## src/rtl/ser_par_if.sv

```systemverilog
// Handshake and serial/parallel bundle for ser_par_conv.
// master drives stimulus; slave is the converter side.
interface ser_par_if #(
  parameter int WIDTH = 8
);
  logic             mode;
  logic             dir;
  logic             en;
  logic             sin;
  logic [WIDTH-1:0] par_out;
  logic             par_out_valid;
  logic             par_out_ready;
  logic [WIDTH-1:0] par_in;
  logic             par_in_valid;
  logic             par_in_ready;
  logic             sout;
  logic             sout_valid;
  logic             overrun;
  logic             clr_ovr;

  modport master (
    output mode, dir, en, sin,
    output par_out_ready, par_in,
    output par_in_valid, clr_ovr,
    input  par_out, par_out_valid,
    input  par_in_ready, sout,
    input  sout_valid, overrun
  );

  modport slave (
    input  mode, dir, en, sin,
    input  par_out_ready, par_in,
    input  par_in_valid, clr_ovr,
    output par_out, par_out_valid,
    output par_in_ready, sout,
    output sout_valid, overrun
  );
endinterface

```

## src/rtl/ser_par_conv.sv

```systemverilog
// Bidirectional serial/parallel converter sharing one shift register.
// mode/dir are sampled only at word start and held for the word.
module ser_par_conv #(
  parameter int WIDTH = 8
) (
  input logic     clk,
  input logic     rstn,
  ser_par_if.slave io
);
  localparam int CW = $clog2(WIDTH);
  localparam logic [CW-1:0] LAST = CW'(WIDTH - 1);

  typedef enum logic {IDLE, SHIFT} state_t;

  state_t           state_q, state_d;
  logic [WIDTH-1:0] sr_q, sr_d;
  logic [WIDTH-1:0] po_q, po_d;
  logic [CW-1:0]    cnt_q, cnt_d;
  logic             pov_q, pov_d;
  logic             ovr_q, ovr_d;
  logic             mode_q, mode_d;
  logic             dir_q, dir_d;

  logic             word_start;
  logic             m_eff;
  logic             d_eff;
  logic             last;
  logic             hs;
  logic [CW-1:0]    cnt_inc;

  always_ff @(posedge clk) begin
    if (!rstn) begin
      state_q <= IDLE;
      sr_q    <= '0;
      po_q    <= '0;
      cnt_q   <= '0;
      pov_q   <= 1'b0;
      ovr_q   <= 1'b0;
      mode_q  <= 1'b0;
      dir_q   <= 1'b0;
    end else begin
      state_q <= state_d;
      sr_q    <= sr_d;
      po_q    <= po_d;
      cnt_q   <= cnt_d;
      pov_q   <= pov_d;
      ovr_q   <= ovr_d;
      mode_q  <= mode_d;
      dir_q   <= dir_d;
    end
  end

  always_comb begin
    state_d = state_q;
    sr_d    = sr_q;
    po_d    = po_q;
    cnt_d   = cnt_q;
    pov_d   = pov_q;
    ovr_d   = ovr_q;
    mode_d  = mode_q;
    dir_d   = dir_q;

    word_start = (cnt_q == '0) && (state_q == IDLE);
    m_eff   = word_start ? io.mode : mode_q;
    d_eff   = word_start ? io.dir : dir_q;
    last    = (cnt_q == LAST);
    cnt_inc = last ? '0 : cnt_q + 1'b1;
    hs      = pov_q && io.par_out_ready && !m_eff;

    if (word_start) begin
      mode_d = io.mode;
      dir_d  = io.dir;
    end

    if (!m_eff) begin
      if (hs) pov_d = 1'b0;
      if (io.clr_ovr) ovr_d = 1'b0;
      if (io.en) begin
        sr_d  = d_eff ? {io.sin, sr_q[WIDTH-1:1]}
                      : {sr_q[WIDTH-2:0], io.sin};
        cnt_d = cnt_inc;
        // A completing word may replace one leaving on the same edge.
        if (last) begin
          if (!pov_q || hs) begin
            po_d  = sr_d;
            pov_d = 1'b1;
          end else begin
            ovr_d = 1'b1;
          end
        end
      end
    end else begin
      unique case (state_q)
        IDLE: begin
          if (io.par_in_valid) begin
            sr_d    = io.par_in;
            cnt_d   = '0;
            state_d = SHIFT;
          end
        end
        SHIFT: begin
          if (io.en) begin
            sr_d  = dir_q ? {1'b0, sr_q[WIDTH-1:1]}
                          : {sr_q[WIDTH-2:0], 1'b0};
            cnt_d = cnt_inc;
            if (last) state_d = IDLE;
          end
        end
        default: state_d = IDLE;
      endcase
    end
  end

  assign io.par_out       = po_q;
  assign io.par_out_valid = pov_q;
  assign io.overrun       = ovr_q;
  assign io.par_in_ready  = m_eff && (state_q == IDLE);
  assign io.sout_valid    = (state_q == SHIFT);
  assign io.sout          = (state_q == SHIFT) &&
                            (dir_q ? sr_q[0] : sr_q[WIDTH-1]);
endmodule
```

## src/flat_wrapper.sv

```systemverilog
// flat-port wrapper written by rule: the top's interface ports become plain ports
module ser_par_conv_flat 
#(
  parameter int WIDTH = 8
)
  (clk, rstn, io_mode, io_dir, io_en, io_sin, io_par_out_ready, io_par_in, io_par_in_valid, io_clr_ovr, io_par_out, io_par_out_valid, io_par_in_ready, io_sout, io_sout_valid, io_overrun);
  ser_par_if #(.WIDTH(WIDTH)) io_i ();
  input logic clk;
  input logic rstn;
  input wire logic [$bits(io_i.mode)-1:0] io_mode;
  input wire logic [$bits(io_i.dir)-1:0] io_dir;
  input wire logic [$bits(io_i.en)-1:0] io_en;
  input wire logic [$bits(io_i.sin)-1:0] io_sin;
  input wire logic [$bits(io_i.par_out_ready)-1:0] io_par_out_ready;
  input wire logic [$bits(io_i.par_in)-1:0] io_par_in;
  input wire logic [$bits(io_i.par_in_valid)-1:0] io_par_in_valid;
  input wire logic [$bits(io_i.clr_ovr)-1:0] io_clr_ovr;
  output wire logic [$bits(io_i.par_out)-1:0] io_par_out;
  output wire logic [$bits(io_i.par_out_valid)-1:0] io_par_out_valid;
  output wire logic [$bits(io_i.par_in_ready)-1:0] io_par_in_ready;
  output wire logic [$bits(io_i.sout)-1:0] io_sout;
  output wire logic [$bits(io_i.sout_valid)-1:0] io_sout_valid;
  output wire logic [$bits(io_i.overrun)-1:0] io_overrun;
  assign io_i.mode = io_mode;
  assign io_i.dir = io_dir;
  assign io_i.en = io_en;
  assign io_i.sin = io_sin;
  assign io_i.par_out_ready = io_par_out_ready;
  assign io_i.par_in = io_par_in;
  assign io_i.par_in_valid = io_par_in_valid;
  assign io_i.clr_ovr = io_clr_ovr;
  assign io_par_out = io_i.par_out;
  assign io_par_out_valid = io_i.par_out_valid;
  assign io_par_in_ready = io_i.par_in_ready;
  assign io_sout = io_i.sout;
  assign io_sout_valid = io_i.sout_valid;
  assign io_overrun = io_i.overrun;
  ser_par_conv #(.WIDTH(WIDTH)) u_core (.clk(clk), .rstn(rstn), .io(io_i));
endmodule
```

## config.mk

```make
export PLATFORM = ihp-sg13g2
export DESIGN_NAME = ser_par_conv_flat
export DESIGN_NICKNAME = d
export VERILOG_FILES = /design/src/rtl/ser_par_if.sv /design/src/rtl/ser_par_conv.sv /design/src/flat_wrapper.sv
export SDC_FILE = /design/constraint.sdc
export NUM_CORES = 1
export LEC_CHECK = 0
export ABC_AREA = 1
export BUFFER_PORTS_ARGS = -buffer_cell sg13g2_buf_4
export CORE_MARGIN = 18
export CORE_UTILIZATION = 60
export DETAILED_ROUTE_END_ITERATION = 10
export GPL_ROUTABILITY_DRIVEN = 0
export PLACE_DENSITY = 0.91
export RECOVER_POWER = 25
export SYNTH_ARGS = -nofsm -noshare
export SYNTH_HDL_FRONTEND = slang
export SYNTH_SLANG_ARGS = --single-unit
```

## constraint.sdc

```tcl
create_clock -name clk -period 2.9 [get_ports clk]
set_input_delay 0.58 -clock clk [delete_from_list [all_inputs] [get_ports clk]]
set_output_delay 0.58 -clock clk [all_outputs]
set_load 0.01 [all_outputs]
```

**Word-level counts from Yosys, hierarchy flattened**

Index checks and enable logic that the tools add are counted.

- Word-level logic and storage cells: 53
- Input port bits: 17
- Flip-flop bits (word level): 24
- Output and inout port bits: 13

- Muxes and demuxes: 27
- Equal/unequal tests: 3
- Reductions and logical operators: 12
- Bitwise gates (word level): 2
- $add $sub $neg: 1

Operator list:

| kind | count |
|---|---|
| $mux W8 | 6 |
| $pmux W8 S2 | 1 |
| $mux W1 | 14 |
| $mux W3 | 4 |
| $pmux W3 S2 | 1 |
| $logic_and A1 B1 Y1 | 5 |
| $reduce_and A4 Y1 | 1 |
| $add A3 B1 Y3 const B | 1 |
| $eq A3 B3 Y1 const B | 1 |
| $logic_not A3 Y1 | 1 |
| $ne A3 B3 Y1 const B | 1 |
| $reduce_and A3 Y1 | 1 |
| $logic_not A1 Y1 | 2 |
| $ne A2 B2 Y1 const B | 1 |
| $not A1 Y1 | 2 |
| $pmux W1 S2 | 1 |
| $reduce_bool A2 Y1 | 1 |
| $logic_or A1 B1 Y1 | 1 |

**Depth between registers and ports, before layout**

Gate-level depths: netlist of run 1.

- Depth in word-level cells: 9
- Gate-level depth with buffers: 10
- Gate-level depth less buffers: 9

**Least setup slack after synthesis of run 1**

No wires, ideal clock.

- Kind: in2out
- Start point: input io_mode
- End point: output io_par_in_ready
- Arrival time: 0.912 ns
- Buffers on the path: 0
- Stages on the path: 4
- Required time: 2.320 ns
- Slack: 1.408 ns
- Path through: nand3_1 > nand2_2 > nand2_2 > inv_1

- Word-level cells in the longest chain between the ends: 2

Ends and longest elaborated chain:

| element | RTL line | source |
|---|---|---|
| from (decl) | flat_wrapper.sv:10 | `input wire logic [$bits(io_i.mode)-1:0] io_mode;` |
| $mux W1 | ser_par_conv.sv:64 | `m_eff = word_start ? io.mode : mode_q;` |
| $logic_and A1 B1 Y1 | ser_par_conv.sv:117 | `assign io.par_in_ready = m_eff && (state_q == IDLE);` |
| to (decl) | flat_wrapper.sv:20 | `output wire logic [$bits(io_i.par_in_ready)-1:0] io_par_in_ready;` |

No other way between the ends.

**Worst setup path after layout of run 1**

Ends and elaborated chain as after synthesis.

==> results_dict.tcl, run 1 <==
set metrics [dict create \
    final_cell_mix "52 x nand2_1, 39 x nand3_1, 24 x inv_1, 24 x dfrbpq_1, 24 x tiehi" \
    slew_headroom 0.9221 \
    grt_pass1_wl_mm 9.540 \
    grt_use_metal4 0.0008889 \
    cp.required_ns 2.32 \
    start_util 0.6154 \
    insertion_delay_ns 0.20 \
    cts.htree.levels 2 \
    max_cap_violations 0 \
    post-cts-setup-buffers 0 \
    setup_tns_ns 0 \
    die_y_microns 105.5 \
    drt-pass1-iter-count 4 \
    ys_ff_latch 24 \
    grt-busiest-layer "Metal2" \
    min_period_ns 1.819 \
    synth.avg_cell_area_sq_um 12.42 \
    reg2reg_depth 9 \
    synthesis.area_sq_um 2894 \
    cts_tree "done" \
    critPathLaunch "io_mode" \
    final_common_cell "nand2_1" \
    r2r-start "u_core.io.sout_valid" \
    route.vias.total 1626 \
    worstSetupPathType "in2out" \
    rows 18 \
    antenna_found_initial 0 \
    p_per_area_nw_per_um2 241.2 \
    wirelength_mm 5.532 \
    critPathMaxFanout 6 \
    fmax_mhz 549.9 \
    startpoint_type "primary input" \
    ios 30 \
    setup_viol 0 \
    run_status "finished, final reports clean" \
    tightest_slew_ns 0.1953 \
    r2r_end "u_core.io.par_out[2]" \
    finClkSkew_ns 0.008562 \
    ctsHoldBuffers 0 \
    layout-drive-gt1-share 0.1271 \
    synth-seq-area-share 0.4063 \
    antenna_cells 0 \
    grt_max_degree 9 \
    end_kind "output pin" \
    fill_cells 238 \
    post_cts_resized 0 \
    max-vdd-ir-drop_uv 3210 \
    rsz0062_at_grt "false" \
    hold_ws_ns 0.2953 \
    grt_use_total 0.07570 \
    cts.sinks 24 \
    taps 0 \
    syn_to_final_growth_pct 22.95 \
    syn-instance-count 233 \
    clockBufferDepth 2 \
    hold_violations 0 \
    globalRouteOverflowTotal 0 \
    p_leak_nw 87.43 \
    core_sq_um 4703 \
    drtAntennaViolNets 0 \
    ys_warn_count 1 \
    placed_area_sq_um 3520 \
    viasPerCell 5.438 \
    ys.flop_type "dfrbpq_1" \
    cts_buffers 5 \
    path_clk_slew_ns 0.06 \
    synth.distinct_cells 20 \
    drv_fanout 0 \
    finalMaxSlewViolations 0 \
    nets 318 \
    p_total_mw 0.8581 \
    drc_errors 0 \
    final_cell_area_sq_um 3558 \
    cp-endpoint "io_par_in_ready" \
    die_x_microns 105.5 \
    gr-usage-metal2 0.2018 \
    hpwlAfterDp_mm 4.552 \
    rrSetupSlack_ns 1.40 \
    period_share 0.6271 \
    wl_per_cell_microns 18.50 \
    detail_route.iter0.violations 105 \
    first_global_vias 1645 \
    numPortBuffers 29 \
    dieArea_sq_um 11120 \
    grt_util_metal3 0.1117 \
    hold_class "reg2reg" \
    clock-root-buffer "buf_2" \
    arrival_ns 1.24 \
]
## layout make-up
type                       instances  area, sq um  area share
clock buffer                       5        45.36     0.01275
inverter                          25        137.9     0.03876
multi-input combinational        174         1473      0.4141
sequential                        24         1176      0.3304
tie                               24        174.2     0.04895
timing repair buffer              47        551.6      0.1550
## registers in the layout, summed over array words and instances (netlist names)
signal	flops
u_core.io.overrun	1
u_core.io.par_out	8
u_core.cnt_q	3
u_core.io.sout_valid	1
u_core.sr_q	8
u_core.dir_q	1
u_core.mode_q	1
u_core.io.par_out_valid	1
## cells by family (layout without fill, tap and decap cells)
| logic type | after synthesis | count (layout) | synth area share |
|---|---|---|---|
| DFF | 24 | 24 | 0.4063 |
| AOI/OAI and AO/OA | 39 | 39 | 0.1223 |
| other | 1 | 24 | 0.002508 |
| buffers and inverters | 34 | 77 | 0.07962 |
| and+or+nand+nor | 135 | 135 | 0.3893 |
## how the worst min path moves through the flow
stage / start / to / slack [ns] / cells past startpoint
floorplan: u_core.io.par_out[0] / u_core.io.par_out[0] / 0.29 / 2
global placement: u_core.io.par_out[7] / u_core.io.par_out[7] / 0.28 / 2
detailed placement: u_core.io.par_out[4] / u_core.io.par_out[4] / 0.28 / 2
CTS: u_core.io.par_out[4] / u_core.io.par_out[4] / 0.30 / 2
global route: u_core.io.par_out[4] / u_core.io.par_out[4] / 0.32 / 2
finish: u_core.io.par_out[4] / u_core.io.par_out[4] / 0.30 / 2
## metrics by stage
stage | util | worst slack, ns | instances
2_1_floorplan | - | 1.408 | 256
3_3_place_gp | 0.7485 | 1.209 | 294
3_5_place_dp | 0.7485 | 1.149 | 294
4_1_cts | 0.7581 | 1.143 | 299
5_1_grt | 0.7566 | 1.034 | 299
6_report | 0.7566 | 1.081 | 299
## Yosys cell counts, types with 3 or more instances
| library cell | count | area (sq um) |
|---|---|---|
| a21oi_1 | 21 | 190.5 |
| buf_1 | 5 | 36.29 |
| dfrbpq_1 | 24 | 1176 |
| inv_1 | 24 | 130.6 |
| nand2_1 | 50 | 362.9 |
| nand2_2 | 9 | 97.98 |
| nand3_1 | 39 | 353.8 |
| nor2_1 | 18 | 130.6 |
| nor2_2 | 3 | 32.66 |
| nor2b_1 | 11 | 99.79 |
| o21ai_1 | 18 | 163.3 |
## power breakdown
group          internal, mW  switching, mW  total, mW
Combinational        0.0960          0.161      0.257
Clock                0.0346         0.0653     0.0999
Sequential            0.487         0.0136      0.501
## metal layers
metal / vias up / wire (microns)
Metal4: 0 / 302
Metal2: 685 / 2985
Metal5: - / 0
Metal1: 882 / -
Metal3: 59 / 2243
## worst max-delay path, cell delays in order
cell	delay [ns]
buf_4	0.06
nand3_1	0.11
nand2_1	0.17
nand2_2	0.11
inv_1	0.09
buf_4	0.11
No activity file was read; power rests on OpenSTA's default activity.
==> run 2: changes to the inputs <==
- CORE_UTILIZATION: 60 -> 51
- PLACE_DENSITY: 0.91 -> 0.83
- clock period: 2.9 -> 1.55 ns (I/O delays scaled with it)
==> results_dict.tcl, run 2 (synthesized netlist as in run 1, its figures left out) <==
set metrics [dict create \
    reg2reg_depth 8 \
    route.vias.total 1608 \
    viasPerCell 5.378 \
    cp.depth 6 \
    clock-root-buffer "buf_4" \
    ios 30 \
    startpoint_type "flop" \
    multi_input_area_sq_um 1481 \
    finalMaxSlewViolations 0 \
    r2r-start "u_core.cnt_q[0]" \
    numPortBuffers 29 \
    path_buf_inv 2 \
    hold_class "reg2reg" \
    first_global_vias 1627 \
    cp.required_ns 1.24 \
    tightest_slew_ns 0.1889 \
    grt_use_total 0.06799 \
    detail_route.iter0.violations 96 \
    rsz0062_at_grt "false" \
    power_switching_mw 0.4637 \
    nets 318 \
    period_share 0.8977 \
    final_cell_area_sq_um 3593 \
    slew_headroom 0.9246 \
    worstSetupPathType "reg2out" \
    grt_max_degree 9 \
    die_x_microns 111.3 \
    layout-drive-gt1-share 0.1304 \
    clockPowerShare 0.151 \
    p_seq_frac 0.559 \
    slowest_stage "dfrbpq_1" \
    grt_pass1_wl_mm 9.475 \
    cts.htree.levels 2 \
    clockBufferDepth 2 \
    setup_viol 0 \
    fmax_mhz 718.7 \
    hold_ws_ns 0.2865 \
    drv_fanout 0 \
    final_cell_mix "50 x nand2_1, 39 x nand3_1, 26 x buf_4" \
    end_kind "output pin" \
    run_status "finished, final reports clean" \
    globalRouteOverflowTotal 0 \
    fill_cells 305 \
    min_period_ns 1.391 \
    cp_slowest_stage_delay_ns 0.22 \
    hpwlAfterDp_mm 4.458 \
    final_common_cell "nand2_1" \
    wl_per_cell_microns 18.78 \
    arrival_ns 1.08 \
    rrSetupSlack_ns 0.26 \
    max_cap_violations 0 \
    start_util 0.5381 \
    post_cts_resized 0 \
    swShare 0.2760 \
    cp-endpoint "io_par_in_ready" \
    path_cells "nor2_2 > nand3_1 > nand2_2 > nand2_2 > inv_1 > buf_4" \
    register_area_sq_um 1176 \
    cts.sinks 24 \
    p_total_mw 1.680 \
    ctsHoldBuffers 0 \
    p_per_area_nw_per_um2 467.7 \
    placed_area_sq_um 3520 \
    setup_ws_ns 0.1585 \
    path_clk_slew_ns 0.04 \
    preCtsSetupSlack_ns 0.1872 \
    setup_tns_ns 0 \
    post-cts-setup-buffers 0 \
    antenna_cells 0 \
    path_common_cell "nand2_2" \
    critPathLaunch "u_core.cnt_q[0]" \
    hold_violations 0 \
    rows 19 \
    drtAntennaViolNets 0 \
    crit_family "simple AND/OR/NAND/NOR gates" \
    cts_tree "done" \
    cts_buffers 5 \
    core_sq_um 5378 \
    taps 0 \
    p_leak_nw 123.9 \
    dieArea_sq_um 12390 \
    p_int_mw 1.217 \
    antenna_found_initial 0 \
    insertion_delay_ns 0.19 \
    combPwrFrac 0.291 \
    drt-pass1-iter-count 4 \
    finClkSkew_ns 0.001883 \
    drc_errors 0 \
    wirelength_mm 5.614 \
    die_y_microns 111.3 \
    r2r_end "u_core.sr_q[3]" \
    syn_to_final_growth_pct 24.14 \
    critPathMaxFanout 6 \
    max-vdd-ir-drop_uv 11770 \
]
run 2: layout make-up:
cell class | instances | share of cell area
multi-input combinational | 174 | 0.4121
sequential | 24 | 0.3273
inverter | 25 | 0.03838
timing repair buffer | 47 | 0.1535
clock buffer | 5 | 0.02020
tie | 24 | 0.04848
run 2: how the worst min path moves through the flow:
stage | to | cells after the start | from | slack, ns
floorplan | u_core.io.par_out[0] | 2 | u_core.io.par_out[0] | 0.29
global placement | u_core.io.par_out[5] | 2 | u_core.io.par_out[5] | 0.28
detailed placement | u_core.io.par_out[3] | 2 | u_core.io.par_out[3] | 0.28
CTS | u_core.sr_q[0] | 3 | rstn | 0.28
global route | u_core.sr_q[0] | 3 | rstn | 0.28
finish | u_core.io.par_out[3] | 2 | u_core.io.par_out[3] | 0.29
run 2: power groups by stage:
stage | combinational (mW) | clock (mW) | sequential (mW)
CTS | 0.485 | 0.263 | 0.939
floorplan | 0.347 | 0 | 0.945
global route | 0.560 | 0.290 | 0.942
global placement | 0.476 | 0 | 0.949
detailed placement | 0.483 | 0 | 0.951
finish | 0.489 | 0.253 | 0.939
run 2: layer usage:
| metal | global-route usage | wire length (microns) | share of wire |
|---|---|---|---|
| Metal2 | 0.1761 | 3003 | 0.53 |
| Metal4 | 0 | 251 | 0.045 |
| Metal5 | 0 | 36 | 0.0064 |
| Metal3 | 0.1049 | 2323 | 0.41 |
run 2: worst reg2reg max path: cells and delay by family, from the launching register on:
kind / cells / stage delay (ns)
and+or+nand+nor: 7 / 0.80
DFF: 1 / 0.22
buffers and inverters: 1 / 0.17
run 2: stage by stage:
step / utilization / std cells
after floorplan: - / 256
after global placement: 0.6545 / 294
after detailed placement: 0.6545 / 294
after CTS: 0.6680 / 299
after global routing: 0.6680 / 299
final: 0.6680 / 299
==> run 3: changes to the inputs <==
- RECOVER_POWER: 25 -> default
==> results_dict.tcl, run 3 (synthesized netlist as in run 1, its figures left out) <==
set metrics [dict create \
    start_util 0.5381 \
    worstSetupPathType "reg2out" \
    rows 19 \
    die_x_microns 111.3 \
    die_y_microns 111.3 \
    final_cell_mix "50 x nand2_1, 39 x nand3_1, 34 x buf_4" \
    clock-root-buffer "buf_4" \
    clockBufferDepth 2 \
    layout-drive-gt1-share 0.1572 \
    drt-pass1-iter-count 5 \
    final_common_cell "nand2_1" \
    syn_to_final_growth_pct 24.14 \
    run_status "finished, final reports clean" \
    drtAntennaViolNets 0 \
    detail_route.iter0.violations 121 \
    end_kind "output pin" \
    slew_headroom 0.9249 \
    cts_tree "done" \
    setup_ws_ns 0.1576 \
    wirelength_mm 5.602 \
    cp_slowest_stage_delay_ns 0.22 \
    critPathLaunch "u_core.cnt_q[0]" \
    nets 318 \
    tightest_slew_ns 0.1882 \
    grt_max_degree 9 \
    numPortBuffers 29 \
    max_cap_violations 0 \
    placed_area_sq_um 3520 \
    grt_use_total 0.06799 \
    fmax_mhz 718.2 \
    antenna_found_initial 0 \
    cts.htree.levels 2 \
    drc_errors 0 \
    final_cell_area_sq_um 3593 \
    startpoint_type "flop" \
    path_common_cell "nand2_2" \
    grt_pass1_wl_mm 9.475 \
    min_period_ns 1.392 \
    placedCellCount 294 \
    hpwlAfterDp_mm 4.458 \
    post-cts-setup-buffers 0 \
    drv_fanout 0 \
    hold_violations 0 \
    arrival_ns 1.08 \
    first_global_vias 1627 \
    cts_buffers 5 \
    fin_cells 299 \
    cts.sinks 24 \
    path_clk_slew_ns 0.05 \
    viasPerCell 5.361 \
    core_sq_um 5378 \
    slowest_stage "dfrbpq_1" \
    finalMaxSlewViolations 0 \
    path_cells "nor2_2 > nand3_1 > nand2_2 > nand2_2 > inv_1 > buf_4" \
    r2r-start "u_core.cnt_q[0]" \
    hold_class "in2reg" \
    critPathMaxFanout 6 \
    wl_per_cell_microns 18.74 \
    setup_viol 0 \
    preCtsSetupSlack_ns 0.1872 \
    period_share 0.8983 \
    setup_tns_ns 0 \
    rsz0062_at_grt "false" \
    ctsHoldBuffers 0 \
    min_from "rstn" \
    cp.required_ns 1.24 \
    antenna_cells 0 \
    globalRouteOverflowTotal 0 \
    taps 0 \
    dieArea_sq_um 12390 \
    post_cts_resized 0 \
    ios 30 \
    p_per_area_nw_per_um2 468.1 \
    route.vias.total 1603 \
    p_leak_nw 125.3 \
    finClkSkew_ns 0.002008 \
    path_buf_inv 2 \
    max-vdd-ir-drop_uv 11870 \
    insertion_delay_ns 0.19 \
    crit_family "simple AND/OR/NAND/NOR gates" \
]
[run 3: where the power goes]
group / internal [mW] / switching (mW) / total, mW
logic: 0.181 / 0.308 / 0.489
clock network: 0.119 / 0.134 / 0.253
registers: 0.917 / 0.0226 / 0.939
[run 3: path summary, 6_finish.rpt]
path	slack [ns]	endpoint	cells past startpoint
hold / removal	0.29	u_core.sr_q[0]	3
hold reg to reg	0.29	u_core.io.par_out[3]	2
setup reg to reg	0.26	u_core.sr_q[3]	8
setup / recovery	0.16	io_par_in_ready	6
[run 3: layout make-up]
class	count	area, sq um
Tie cell	24	174.2
Multi-Input combinational cell	174	1481
Clock buffer	5	72.58
Sequential cell	24	1176
Timing Repair Buffer	47	551.6
Inverter	25	137.9
Fill cell	305	1785
[run 3: routing by layer]
metal	wire length, microns	global-route usage	up-vias
Metal4	257	0	0
Metal1	-	-	881
Metal2	3029	0.1761	672
Metal5	0	0	-
Metal3	2316	0.1049	50
[run 3: tightest hold or removal path, stage by stage]
cell and delay (ns):
buf_4 0.07, nand2_1 0.04, nor2_1 0.03
[run 3: through the flow]
step           utilization  power [mW]  hold WS (ns)
3_3_place_gp        0.6545       1.424        0.2830
4_1_cts             0.6680       1.687        0.2822
6_report            0.6680       1.682        0.2920
5_1_grt             0.6680       1.792        0.2759
2_1_floorplan            -       1.292        0.2909
3_5_place_dp        0.6545       1.434        0.2840
